`src/rtl/program_control_stack.sv`:
```
// ---------------------------------------------------------------------------
// program_control_stack
//
// Front-end program-control unit: writable instruction memory, program
// counter, jump / jump-register / branch sequencing, a call/return address
// stack and a SUSPENDED / RUN / HALTED state machine.
//
// Ports
//   clk               rising-edge clock
//   reset             asynchronous active-low reset
//   suspendEnable     1 = suspend the PC and allow memory writes
//   writeEnable       memory write strobe (only acts while SUSPENDED)
//   writeAddress      memory write address
//   writeInstruction  memory write data
//   jump              absolute jump to instruction[ADDR_WIDTH-1:0]
//   jumpReg           jump to jumpRegAddr[ADDR_WIDTH-1:0]
//   jumpRegAddr       register jump target
//   branch            conditional relative branch
//   negative          branch condition flag
//   call              push return address, jump to instruction[ADDR_WIDTH-1:0]
//   ret               pop return address into the PC
//   instruction       mem[pc], combinational read
//   pc                current program counter
//   stackCount        number of valid return-stack entries
//   stackOverflow     sticky: call issued while the stack was full
//   stackUnderflow    sticky: ret issued while the stack was empty
//   halted            high in the HALTED state
// ---------------------------------------------------------------------------
module program_control_stack #(
    parameter int                    DATA_WIDTH   = 32,
    parameter int                    ADDR_WIDTH   = 7,
    parameter int                    BR_OFF_WIDTH = 7,
    parameter int                    STACK_DEPTH  = 4,
    parameter logic [DATA_WIDTH-1:0] HALT_WORD    = 32'hFFFFFFFF
) (
    input  logic                               clk,
    input  logic                               reset,
    input  logic                               suspendEnable,
    input  logic                               writeEnable,
    input  logic [ADDR_WIDTH-1:0]              writeAddress,
    input  logic [DATA_WIDTH-1:0]              writeInstruction,
    input  logic                               jump,
    input  logic                               jumpReg,
    input  logic [DATA_WIDTH-1:0]              jumpRegAddr,
    input  logic                               branch,
    input  logic                               negative,
    input  logic                               call,
    input  logic                               ret,
    output logic [DATA_WIDTH-1:0]              instruction,
    output logic [ADDR_WIDTH-1:0]              pc,
    output logic [$clog2(STACK_DEPTH+1)-1:0]   stackCount,
    output logic                               stackOverflow,
    output logic                               stackUnderflow,
    output logic                               halted
);

    localparam int CNT_W     = $clog2(STACK_DEPTH + 1);
    localparam int SP_W      = (STACK_DEPTH > 1) ? $clog2(STACK_DEPTH) : 1;
    localparam int MEM_DEPTH = 1 << ADDR_WIDTH;

    typedef enum logic [1:0] {
        S_SUSPENDED = 2'd0,
        S_RUN       = 2'd1,
        S_HALTED    = 2'd2
    } state_t;

    state_t                   r_state;
    state_t                   w_state_next;

    logic [DATA_WIDTH-1:0]    r_mem [0:MEM_DEPTH-1];
    logic [ADDR_WIDTH-1:0]    r_stack [0:STACK_DEPTH-1];

    logic [ADDR_WIDTH-1:0]    r_pc;
    logic [ADDR_WIDTH-1:0]    w_pc_next;
    logic [ADDR_WIDTH-1:0]    w_pc_inc;
    logic [ADDR_WIDTH-1:0]    w_br_target;
    logic signed [BR_OFF_WIDTH-1:0] w_br_off;

    logic [CNT_W-1:0]         r_count;
    logic [CNT_W-1:0]         w_count_next;
    logic [SP_W-1:0]          w_push_idx;
    logic [SP_W-1:0]          w_top_idx;
    logic                     w_push;

    logic                     r_ovf;
    logic                     r_unf;
    logic                     w_ovf_set;
    logic                     w_unf_set;

    // Only the low ADDR_WIDTH bits of the register target are meaningful.
    logic                     w_unused;
    assign w_unused = ^jumpRegAddr;

    assign instruction = r_mem[r_pc];

    // All PC arithmetic is modulo 2^ADDR_WIDTH; the size cast sign-extends
    // (or truncates) the branch offset to the PC width.
    assign w_pc_inc    = r_pc + ADDR_WIDTH'(1);
    assign w_br_off    = instruction[BR_OFF_WIDTH-1:0];
    assign w_br_target = w_pc_inc + ADDR_WIDTH'(w_br_off);

    // Push writes the slot just above the current top; pop reads the top.
    // Both are only used when the count guarantees the index is in range.
    assign w_push_idx  = SP_W'(r_count);
    assign w_top_idx   = SP_W'(r_count - CNT_W'(1));

    // Next-state, PC sequencing and stack control.
    always_comb begin
        w_state_next = r_state;
        w_pc_next    = r_pc;
        w_count_next = r_count;
        w_push       = 1'b0;
        w_ovf_set    = 1'b0;
        w_unf_set    = 1'b0;

        case (r_state)
            S_SUSPENDED: begin
                if (!suspendEnable) begin
                    w_state_next = S_RUN;
                end
            end

            S_RUN: begin
                if (suspendEnable) begin
                    w_state_next = S_SUSPENDED;
                end else if (instruction == HALT_WORD) begin
                    // Halt word freezes the PC; no control input acts.
                    w_state_next = S_HALTED;
                end else if (jumpReg) begin
                    w_pc_next = jumpRegAddr[ADDR_WIDTH-1:0];
                end else if (call) begin
                    if (r_count < CNT_W'(STACK_DEPTH)) begin
                        w_push       = 1'b1;
                        w_count_next = r_count + CNT_W'(1);
                    end else begin
                        w_ovf_set = 1'b1;
                    end
                    w_pc_next = instruction[ADDR_WIDTH-1:0];
                end else if (ret) begin
                    if (r_count != '0) begin
                        w_pc_next    = r_stack[w_top_idx];
                        w_count_next = r_count - CNT_W'(1);
                    end else begin
                        w_pc_next = w_pc_inc;
                        w_unf_set = 1'b1;
                    end
                end else if (jump) begin
                    w_pc_next = instruction[ADDR_WIDTH-1:0];
                end else if (branch && negative) begin
                    w_pc_next = w_br_target;
                end else begin
                    w_pc_next = w_pc_inc;
                end
            end

            S_HALTED: begin
                if (suspendEnable) begin
                    w_state_next = S_SUSPENDED;
                    w_pc_next    = '0;
                end
            end

            default: begin
                w_state_next = S_SUSPENDED;
            end
        endcase
    end

    // Control state with asynchronous reset.
    always_ff @(posedge clk or negedge reset) begin
        if (!reset) begin
            r_state <= S_SUSPENDED;
            r_pc    <= '0;
            r_count <= '0;
            r_ovf   <= 1'b0;
            r_unf   <= 1'b0;
        end else begin
            r_state <= w_state_next;
            r_pc    <= w_pc_next;
            r_count <= w_count_next;
            r_ovf   <= r_ovf | w_ovf_set;
            r_unf   <= r_unf | w_unf_set;
        end
    end

    // Instruction memory: contents survive reset, writable only while
    // suspended.
    always_ff @(posedge clk) begin
        if ((r_state == S_SUSPENDED) && writeEnable) begin
            r_mem[writeAddress] <= writeInstruction;
        end
    end

    // Return-address storage; entries above the count are don't-care.
    always_ff @(posedge clk) begin
        if (w_push) begin
            r_stack[w_push_idx] <= w_pc_inc;
        end
    end

    assign pc             = r_pc;
    assign stackCount     = r_count;
    assign stackOverflow  = r_ovf;
    assign stackUnderflow = r_unf;
    assign halted         = (r_state == S_HALTED);

endmodule

```
`config.mk`:
```
export PLATFORM = ihp-sg13g2
export DESIGN_NAME = program_control_stack
export DESIGN_NICKNAME = d
export VERILOG_FILES = /design/src/rtl/program_control_stack.sv
export SDC_FILE = /design/constraint.sdc
export NUM_CORES = 2
export LEC_CHECK = 0
export ABC_AREA = 1
export BUFFER_PORTS_ARGS = -buffer_cell sg13g2_buf_1
export CAP_MARGIN = 0
export CORE_MARGIN = 30
export CORE_UTILIZATION = 50
export CTS_CLUSTER_DIAMETER = 200
export DETAILED_ROUTE_END_ITERATION = 12
export PLACE_DENSITY = 0.72
export SYNTH_ARGS = -nofsm -noshare
export SYNTH_HDL_FRONTEND = slang
export SYNTH_MEMORY_MAX_BITS = 65536
export SYNTH_SLANG_ARGS = --single-unit
```
`constraint.sdc`:
```
create_clock -name clk -period 2.83 [get_ports clk]
set_clock_uncertainty 0.05 [all_clocks]
set_input_delay 0.4245 -clock clk [delete_from_list [all_inputs] [get_ports clk]]
set_output_delay 0.4245 -clock clk [all_outputs]
set_load 0.02 [all_outputs]
```
`ihp-sg13g2_excerpts/config.mk`:
```
# Some lines of ihp-sg13g2/config.mk
# The design's config.mk overrides what is set with ?=.
export DONT_USE_CELLS += \
sg13g2_lgcp_1 \
sg13g2_sighold \
sg13g2_slgcp_1 \
sg13g2_dfrbp_2
export IO_PLACER_V ?= Metal2
export IO_PLACER_H ?= Metal3
export MIN_ROUTING_LAYER    ?= Metal2
export MAX_ROUTING_LAYER    ?= Metal5
```
`ihp-sg13g2_excerpts/tech.lef`:
```
# Some lines of ihp-sg13g2/lef/sg13g2_tech.lef
LAYER Metal2
  TYPE ROUTING ;
  DIRECTION VERTICAL ;
  PITCH 0.48 ;
  WIDTH 0.20 ;
END Metal2
LAYER Metal3
  TYPE ROUTING ;
  DIRECTION HORIZONTAL ;
  PITCH 0.42 ;
  WIDTH 0.20 ;
END Metal3
LAYER Metal4
  TYPE ROUTING ;
  DIRECTION VERTICAL ;
  PITCH 0.48 ;
  WIDTH 0.20 ;
END Metal4
LAYER Metal5
  TYPE ROUTING ;
  DIRECTION HORIZONTAL ;
  PITCH 0.42 ;
  WIDTH 0.20 ;
END Metal5
# Some lines of ihp-sg13g2/lef/sg13g2_stdcell.lef
SITE CoreSite
  CLASS CORE ;
  SIZE 0.48 BY 3.78 ;
END CoreSite
```
`ihp-sg13g2_excerpts/setRC.tcl`:
```
# Some lines of ihp-sg13g2/setRC.tcl
# Resistance in kohm and capacitance in pF, per um of wire. Final timing uses extracted values instead.
set_layer_rc -layer Metal2 -resistance 2.53519E-03 -capacitance 1.69121E-04
set_layer_rc -layer Metal3 -resistance 1.54329E-03 -capacitance 1.82832E-04
set_layer_rc -layer Metal4 -resistance 6.31424E-04 -capacitance 1.66454E-04
set_layer_rc -layer Metal5 -resistance 6.84051E-04 -capacitance 8.57431E-05
set_wire_rc -signal -resistance 2.07259E-03 -capacitance 1.73072E-04
set_wire_rc -clock -resistance 2.48603E-03 -capacitance 1.44812E-04
```
`ihp-sg13g2_excerpts/cells.lib`:
```
/* Excerpt of the cell library that the flow read, with its values unchanged. Cells: for some kinds
   of gate, the type with the most instances after synthesis. Some cells of the worst setup path
   after synthesis are included. Some of that path's arcs have their delay table, in full. The other
   tables are samples, cut to their first index points. Everything else is left out. */
/* ihp-sg13g2/lib/sg13g2_stdcell_typ_1p20V_25C.lib */
library (sg13g2_stdcell_typ_1p20V_25C) {
  delay_model : table_lookup;
  capacitive_load_unit (1,pf);
  leakage_power_unit : "1pW";
  time_unit : "1ns";
  voltage_unit : "1V";
  nom_temperature : 25;
  nom_voltage : 1.2;
  operating_conditions (sg13g2_stdcell_typ_1p20V_25C) {
    process : 1;
    temperature : 25;
    voltage : 1.2;
  }
  power_lut_template (POWER_7x7ds1) {
    variable_1 : input_transition_time;
    variable_2 : total_output_net_capacitance;
  }
  lu_table_template (TIMING_DELAY_7x7ds1) {
    variable_1 : input_net_transition;
    variable_2 : total_output_net_capacitance;
  }
  power_lut_template (passive_POWER_7x1ds1) {
    variable_1 : input_transition_time;
  }
  cell (sg13g2_buf_1) {
    area : 7.2576;
    cell_leakage_power : 110.317;
    pin (X) {
      direction : "output";
      function : "A";
      max_capacitance : 0.3;
    }
    pin (A) {
      direction : "input";
      capacitance : 0.00226339;
    }
  }
  cell (sg13g2_dfrbpq_1) {
    area : 48.9888;
    cell_leakage_power : 510.516;
    pin (Q) {
      direction : "output";
      function : "IQ";
      max_capacitance : 0.3;
    }
    pin (CLK) {
      direction : "input";
      capacitance : 0.00276968;
      internal_power () {
        rise_power (passive_POWER_7x1ds1) {
          index_1 ("0.0186, 0.0966, 0.174");
          values ( \
            "0.0110468, 0.0106605, 0.0106869" \
          );
        }
      }
    }
    pin (D) {
      direction : "input";
      capacitance : 0.00141962;
    }
    pin (RESET_B) {
      direction : "input";
      capacitance : 0.00508666;
    }
    ff (IQ,IQN) {
      clear : "RESET_B'";
      clocked_on : "CLK";
      next_state : "D";
    }
  }
  cell (sg13g2_inv_16) {
    area : 34.4736;
    pin (Y) {
      direction : "output";
      function : "!(A)";
      max_capacitance : 4.8;
      timing () {
        related_pin : "A";
        timing_sense : negative_unate;
        timing_type : combinational;
        cell_fall (TIMING_DELAY_7x7ds1) {
          index_1 ("0.0186, 0.0966, 0.174, 0.3294, 0.6408, 1.263, 2.5074");
          index_2 ("0.001, 0.3744, 0.624, 1.0368, 1.728, 2.88, 4.8");
          values ( \
            "0.0189125, 0.0758374, 0.110636, 0.1681, 0.264475, 0.424567, 0.691704", \
            "0.0346355, 0.121172, 0.159142, 0.217839, 0.314078, 0.474222, 0.741532", \
            "0.0426883, 0.155225, 0.199779, 0.263998, 0.362946, 0.523437, 0.790379", \
            "0.0527701, 0.206265, 0.263714, 0.341552, 0.452734, 0.619839, 0.887651", \
            "0.0663251, 0.281448, 0.35928, 0.461961, 0.600293, 0.794263, 1.08045", \
            "0.0845547, 0.385912, 0.497079, 0.638065, 0.826357, 1.07343, 1.4149", \
            "0.107571, 0.522001, 0.682848, 0.887818, 1.14733, 1.48926, 1.93422" \
          );
        }
      }
    }
    pin (A) {
      direction : "input";
      capacitance : 0.0435406;
    }
  }
  cell (sg13g2_nand2_1) {
    area : 7.2576;
    cell_leakage_power : 81.2456;
    pin (Y) {
      direction : "output";
      function : "!(A*B)";
      max_capacitance : 0.3;
    }
    pin (A) {
      direction : "input";
      capacitance : 0.00288593;
    }
    pin (B) {
      direction : "input";
      capacitance : 0.00297812;
    }
  }
  cell (sg13g2_nand4_1) {
    area : 10.8864;
    pin (Y) {
      direction : "output";
      function : "!(A*B*C*D)";
      max_capacitance : 0.3;
      timing () {
        related_pin : "A";
        timing_sense : negative_unate;
        timing_type : combinational;
        cell_rise (TIMING_DELAY_7x7ds1) {
          index_1 ("0.0186, 0.0966, 0.174, 0.3294, 0.6408, 1.263, 2.5074");
          index_2 ("0.001, 0.0234, 0.039, 0.0648, 0.108, 0.18, 0.3");
          values ( \
            "0.0272544, 0.0907524, 0.133989, 0.205571, 0.324984, 0.524647, 0.856507", \
            "0.0525253, 0.133998, 0.17854, 0.250373, 0.369852, 0.569288, 0.901467", \
            "0.0650716, 0.168484, 0.217994, 0.292364, 0.412489, 0.611684, 0.943915", \
            "0.0814472, 0.222153, 0.284059, 0.370227, 0.497999, 0.699821, 1.03207", \
            "0.0997191, 0.299722, 0.383367, 0.49595, 0.649433, 0.870393, 1.21101", \
            "0.115788, 0.398111, 0.518628, 0.67223, 0.877459, 1.15124, 1.53689", \
            "0.120122, 0.51377, 0.687656, 0.911749, 1.19725, 1.56992, 2.06166" \
          );
        }
      }
    }
    pin (A) {
      direction : "input";
      capacitance : 0.00287103;
    }
    pin (B) {
      direction : "input";
      capacitance : 0.00301034;
    }
    pin (C) {
      direction : "input";
      capacitance : 0.00302907;
    }
    pin (D) {
      direction : "input";
      capacitance : 0.00299934;
    }
  }
  cell (sg13g2_nor4_2) {
    area : 21.7728;
    pin (Y) {
      direction : "output";
      function : "!(A+B+C+D)";
      max_capacitance : 0.6;
      timing () {
        related_pin : "C";
        timing_sense : negative_unate;
        timing_type : combinational;
        cell_rise (TIMING_DELAY_7x7ds1) {
          index_1 ("0.0186, 0.0966, 0.174, 0.3294, 0.6408, 1.263, 2.5074");
          index_2 ("0.001, 0.0468, 0.078, 0.1296, 0.216, 0.36, 0.6");
          values ( \
            "0.0914896, 0.366506, 0.550948, 0.855455, 1.36546, 2.2153, 3.6316", \
            "0.115165, 0.392629, 0.577629, 0.883228, 1.39341, 2.24354, 3.6603", \
            "0.13108, 0.416917, 0.602156, 0.908036, 1.41844, 2.26848, 3.6865", \
            "0.153907, 0.466131, 0.653109, 0.959166, 1.47017, 2.32141, 3.73868", \
            "0.184139, 0.555214, 0.753106, 1.06475, 1.57717, 2.42881, 3.84633", \
            "0.230443, 0.693614, 0.92144, 1.25852, 1.78741, 2.64101, 4.05772", \
            "0.308915, 0.898428, 1.17894, 1.57503, 2.16212, 3.05847, 4.48963" \
          );
        }
      }
    }
    pin (A) {
      direction : "input";
      capacitance : 0.00575888;
    }
    pin (B) {
      direction : "input";
      capacitance : 0.00571716;
    }
    pin (C) {
      direction : "input";
      capacitance : 0.00567206;
    }
    pin (D) {
      direction : "input";
      capacitance : 0.00553397;
    }
  }
  cell (sg13g2_o21ai_1) {
    area : 9.072;
    cell_leakage_power : 126.64;
    pin (Y) {
      direction : "output";
      function : "!((A1+A2)*B1)";
      max_capacitance : 0.3;
      internal_power () {
        related_pin : "B1";
        rise_power (POWER_7x7ds1) {
          index_1 ("0.0186, 0.0966, 0.174");
          index_2 ("0.001, 0.0234, 0.039");
          values ( \
            "0.00172614, 0.00224959, 0.00224182", \
            "0.00156982, 0.00200902, 0.00204874", \
            "0.00172095, 0.00186158, 0.00200056" \
          );
        }
      }
    }
    pin (A1) {
      direction : "input";
      capacitance : 0.00337155;
    }
    pin (A2) {
      direction : "input";
      capacitance : 0.0033406;
    }
    pin (B1) {
      direction : "input";
      capacitance : 0.00320963;
    }
  }
}
```
# [The excerpt's cells in the synthesized netlist]
[synth_cells_by_type] cell="nand2_1" n=4980 total_area_um2=36142.8
[synth_cells_by_type] cell="o21ai_1" n=4345 total_area_um2=39417.8
[synth_cells_by_type] cell="dfrbpq_1" n=4138 total_area_um2=202715.7
[synth_cells_by_type] cell="buf_1" n=1449 total_area_um2=10516.3
[synth_cells_by_type] cell="nand4_1" n=13 total_area_um2=141.5
[synth_cells_by_type] cell="nor4_2" n=2 total_area_um2=43.5
[synth_cells_by_type] cell="inv_16" n=1 total_area_um2=34.5
[synth_cells_by_type] cell="other types (29)" n=6819 total_area_um2=71144.0
[synth_cells_by_type] cell="all cells" n=21747 total_area_um2=360156.1

# [Slew, load and delay along the worst setup path after synthesis]
# Ideal clock, no wire load.
[synth_launch] path_type="reg-to-reg" launch_clk_at_ns=0.0000
[synth_path_arcs] cell="dfrbpq_1" pins="CLK -> Q" edges="rise -> rise" input_transition_ns=0.0000 fanout=2 output_load_pF=0.0373 arc_delay_ns=0.2511 t_out_ns=0.2511
[synth_path_arcs] cell="buf_16" pins="A -> X" edges="rise -> rise" input_transition_ns=0.1589 fanout=6 output_load_pF=0.0712 arc_delay_ns=0.1277 t_out_ns=0.3788
[synth_path_arcs] cell="inv_16" pins="A -> Y" edges="rise -> fall" input_transition_ns=0.0376 fanout=6 output_load_pF=0.0253 arc_delay_ns=0.0269 t_out_ns=0.4058
[synth_path_arcs] cell="nor2_2" pins="B -> Y" edges="fall -> rise" input_transition_ns=0.0158 fanout=1 output_load_pF=0.0173 arc_delay_ns=0.0798 t_out_ns=0.4855
[synth_path_arcs] cell="buf_16" pins="A -> X" edges="rise -> rise" input_transition_ns=0.0889 fanout=9 output_load_pF=0.0524 arc_delay_ns=0.1002 t_out_ns=0.5857
[synth_path_arcs] cell="buf_16" pins="A -> X" edges="rise -> rise" input_transition_ns=0.0300 fanout=10 output_load_pF=0.0556 arc_delay_ns=0.0723 t_out_ns=0.6580
[synth_path_arcs] cell="buf_16" pins="A -> X" edges="rise -> rise" input_transition_ns=0.0282 fanout=10 output_load_pF=0.0443 arc_delay_ns=0.0692 t_out_ns=0.7272
[synth_path_arcs] cell="buf_16" pins="A -> X" edges="rise -> rise" input_transition_ns=0.0254 fanout=10 output_load_pF=0.0732 arc_delay_ns=0.0736 t_out_ns=0.8008
[synth_path_arcs] cell="buf_16" pins="A -> X" edges="rise -> rise" input_transition_ns=0.0323 fanout=8 output_load_pF=0.1244 arc_delay_ns=0.0871 t_out_ns=0.8879
[synth_path_arcs] cell="buf_16" pins="A -> X" edges="rise -> rise" input_transition_ns=0.0450 fanout=9 output_load_pF=0.0901 arc_delay_ns=0.0864 t_out_ns=0.9744
[synth_path_arcs] cell="buf_16" pins="A -> X" edges="rise -> rise" input_transition_ns=0.0372 fanout=10 output_load_pF=0.0358 arc_delay_ns=0.0718 t_out_ns=1.0462
[synth_path_arcs] cell="a221oi_1" pins="A1 -> Y" edges="rise -> fall" input_transition_ns=0.0237 fanout=1 output_load_pF=0.0031 arc_delay_ns=0.0632 t_out_ns=1.1094
[synth_path_arcs] cell="[... 7 more ...]"
[synth_path_arcs] cell="nor4_2" pins="C -> Y" edges="fall -> rise" input_transition_ns=0.1166 fanout=2 output_load_pF=0.0086 arc_delay_ns=0.1656 t_out_ns=2.0142
[synth_path_arcs] cell="nand2_2" pins="A -> Y" edges="rise -> fall" input_transition_ns=0.1432 fanout=1 output_load_pF=0.0028 arc_delay_ns=0.0612 t_out_ns=2.0754
[synth_path_arcs] cell="nand4_1" pins="A -> Y" edges="fall -> rise" input_transition_ns=0.0430 fanout=1 output_load_pF=0.0087 arc_delay_ns=0.0590 t_out_ns=2.1344
[synth_path_arcs] cell="buf_8" pins="A -> X" edges="rise -> rise" input_transition_ns=0.0606 fanout=9 output_load_pF=0.0307 arc_delay_ns=0.0880 t_out_ns=2.2223
[synth_path_arcs] cell="nor2_2" pins="B -> Y" edges="rise -> fall" input_transition_ns=0.0305 fanout=4 output_load_pF=0.0139 arc_delay_ns=0.0405 t_out_ns=2.2629
[synth_path_arcs] cell="nand2_2" pins="A -> Y" edges="fall -> rise" input_transition_ns=0.0350 fanout=2 output_load_pF=0.0093 arc_delay_ns=0.0372 t_out_ns=2.3001
[synth_path_arcs] cell="nor2_2" pins="B -> Y" edges="rise -> fall" input_transition_ns=0.0364 fanout=4 output_load_pF=0.0220 arc_delay_ns=0.0546 t_out_ns=2.3546
[synth_path_arcs] cell="nand2_2" pins="A -> Y" edges="fall -> rise" input_transition_ns=0.0526 fanout=1 output_load_pF=0.0087 arc_delay_ns=0.0414 t_out_ns=2.3961
[synth_path_arcs] cell="buf_8" pins="A -> X" edges="rise -> rise" input_transition_ns=0.0455 fanout=5 output_load_pF=0.0290 arc_delay_ns=0.0800 t_out_ns=2.4760
[synth_path_arcs] cell="buf_16" pins="A -> X" edges="rise -> rise" input_transition_ns=0.0291 fanout=10 output_load_pF=0.0334 arc_delay_ns=0.0675 t_out_ns=2.5435
[synth_path_arcs] cell="nand2_1" pins="A -> Y" edges="rise -> fall" input_transition_ns=0.0228 fanout=1 output_load_pF=0.0031 arc_delay_ns=0.0404 t_out_ns=2.5839
[synth_path_arcs] cell="o21ai_1" pins="B1 -> Y" edges="fall -> rise" input_transition_ns=0.0316 fanout=1 output_load_pF=0.0014 arc_delay_ns=0.0317 t_out_ns=2.6155
[synth_capture] arrival_time_ns=2.6155 t_required_ns=2.6525 path_slack_ns=0.0370

==> results.md <==
- Run status: finished with violations
- Violated checks: max-fanout violations, negative setup slack
- H-tree depth: 7
- Die Y: 909 microns
- CTS max path bufs: 5
- Most Crowded Layer GR: Metal2
- DR vias/cell: 6.24
- Detailed-route wire length: 948000 microns
- Rel. slew slack: 56.2%
- Maximum vdd drop: 34300 uV
- Seq/Total Area, Yosys: 56.3%
- Hold Fails Final Rpt: 0
- Post-DP HPWL: 723000 microns
- CP max FO: 6
- Most frequent CP cell: nand3_1
- Max-fanout violation count: 11
- IO Count: 126
- Core Region: 0.718 sq mm
- First-pass GRT wire length: 1360000 microns
- Row count: 224
- Number of global-route vias before repair: 172348
- Die width: 909 microns
- Routed WL per cell: 32.7 microns
- DRT antenna net count: 0
- GR Util Metal3: 23.3%
- Slew Viols, Final: 0
- CP Capture Type: register
- CP peak stage delay: 680 ps
- Initial Util: 50.2%
- Seq cells post-synth: 4138
- Initial DRT Pass Iterations: 5
- Period utilization: 158%
- Worst setup SP type: register
- Die area: 0.826 sq mm
- Final instance area: 0.451 sq mm
- CP required: 3120 ps
- IO buf count: 100
- RSZ-0062 raised after global routing: true
- Hold Crit Class: input pin to register
- Grt Metal4 use: 1.22%
- Max Cap Viol: 0
- Share of cells above drive strength 1: 9.71%
- GR Overflow Total: 0
- Delay-heaviest family, CP: simple AND/OR/NAND/NOR gates
- Clk sinks: 4138
- Static leakage: 19900 nW
- Slew @ Worst Pin: 1100 ps
- Worst-Skew Late Latency: 560 ps
- Root Driver: buf_16
- Crit path DAT: 4750 ps
- Final Core Density: 62.8%
- Critical path class: register to register
- Iteration-0 DRC count of the detailed router: 13582
- Gr usage total: 14.1%
- Syn Area/Cell: 16.6 sq um
- Area grow syn2layout: 25.2%
- Reg clk slew, reported paths: 30 ps
- Max Fclk: 0.224 GHz
- Pin count of the biggest net entering global routing: 17
- Taps Inserted: 0
- Global routing usage on Metal2: 32.5%
- Ys Warns: 1
- Final GP Congestion: 0.526
- CP max stage cell: nand4_1
- Setup violators final: 74
- Via Count: 181068
- PwrDens: 412 mW/mm^2
- Nets: 29068
- Gate count of the mapped netlist: 21747
- Fillers: 35262
- Synthesized cell area: 0.360 sq mm
- DP Area: 0.411 sq mm
- Total CTS buffers: 715
- Crit path buf inv count: 13
- Tmin final: 4470 ps
- Residual DRC count: 0
- Final setup margin: -1640 ps
- TritonCTS clock tree: done
- Antenna violations before repair: 25
- Netlist cell types: 36
timing repair:
item / CTS / global route
endpoints found under the hold margin: 15 / 1
gates resized for setup: 530 / 328
pin swaps: 169 / 253
hold buffers: 9 / 1
setup buffers: 117 / 84
endpoints found under the setup margin: 136 / 75
final timing paths:
kind                                      start       endpoint  cells after the start  slack (ps)
hold / removal             writeInstruction[19]  r_mem[12][19]                      4         230
min in group asynchronous                 reset  stackCount[0]                      2         540
hold reg to reg                   r_mem[85][20]  r_mem[85][20]                      2         230
setup reg to reg                          pc[0]          pc[1]                     29       -1640
setup / recovery                          pc[0]          pc[1]                     29       -1640
max in group asynchronous                 reset          pc[1]                      3        1800
cell type report:
type | instances | area (sq um) | share of cell area, %
inverters | 163 | 983 | 0.218
tie cells | 4124 | 29900 | 6.64
diodes | 31 | 169 | 0.0374
flip-flops and latches | 4138 | 203000 | 45.0
repair buffers | 4645 | 53200 | 11.8
clock buffers | 722 | 32700 | 7.27
multi-input cells | 15200 | 131000 | 29.1
Yosys cell counts (all sizes together):
cell    instances  area, sq um
xnor2          10          145
o21ai        4345        39400
a221oi        104         1510
or2             1         9.07
nor4            7         98.0
nor3           61          568
a21o           17          216
nand3b         11          140
nor2           94          693
and2           37          336
nand2b       1798        16300
or3             2         25.4
nand4          13          142
nand3        2419        21900
nand2        5002        36400
a21oi         841         7660
dfrbpq       4138       203000
inv           163          951
tiehi           1         7.26
buf          2245        26100
nor2b          31          281
mux2           11          200
a22oi         396         4300
flip-flops by register name, indices dropped and copies added, names as in the netlist:
name / cells
r_state: 2
r_mem: 4096
r_stack: 28
stackCount: 3
stackUnderflow: 1
pc: 7
stackOverflow: 1
power by group:
part	switching [mW]	internal, mW	total [mW]
logic	25.5	18.8	44.4
registers	1.32	84.1	85.4
clock network	18.7	37.1	55.8
worst reg2reg max path, delay by kind of cell (launching register included):
kind | cells | stage delay, ps
AOI/OAI and AO/OA | 1 | 160
and+or+nand+nor | 15 | 2300
buffers and inverters | 13 | 1470
DFF | 1 | 250
routing by layer:
metal   up-vias  routed length, microns
Metal4      299                   73100
Metal1    87076                       -
Metal2    85408                  442000
Metal3     8285                  426000
Metal5        -                    6770
cells by family after synthesis:
family	synth area share, %
flops	56.3
compound gates	14.7
xor+xnor	0.0403
other cells	0.00202
mux	0.0554
simple gates	21.4
buf+inv	7.51
cells in the final DEF (no fill, tap or decap), types with 2 or more instances in the layout:
cell type / instances
nand2_1: 4933
o21ai_1: 4345
dfrbpq_1: 4136
tiehi: 4124
buf_1: 2723
nand3_1: 2419
nand2b_1: 1798
buf_16: 875
a21oi_1: 784
buf_2: 737
buf_8: 534
buf_4: 488
a22oi_1: 396
inv_1: 150
a221oi_1: 104
nor2_1: 88
nand2_2: 69
a21oi_2: 57
nor3_1: 44
antennanp: 31
nor2b_1: 30
and2_1: 23
nor3_2: 17
a21o_1: 16
and2_2: 14
nand4_1: 13
nand3b_1: 11
mux2_1: 11
xnor2_1: 10
dlygate4sd3_1: 10
inv_2: 8
nor2_2: 6
nor4_1: 5
inv_16: 2
inv_4: 2
or3_1: 2
nor4_2: 2
dfrbpq_2: 2
through the flow:
step | instances | setup WS (ps) | hold slack [ps] | power, mW | setup TNS [ps]
finish | 29023 | -1640 | 231 | 186 | -84790
detailed placement | 28135 | -2130 | 221 | 125 | -111310
global route | 29003 | -1750 | 82.9 | 191 | -100600
global placement | 28126 | -2040 | 219 | 125 | -97690
floorplan | 25870 | 37.0 | 214 | 108 | 0
CTS | 28951 | -1580 | 12.5 | 183 | -90200
Note: power is estimated with default switching activity, not from simulation.
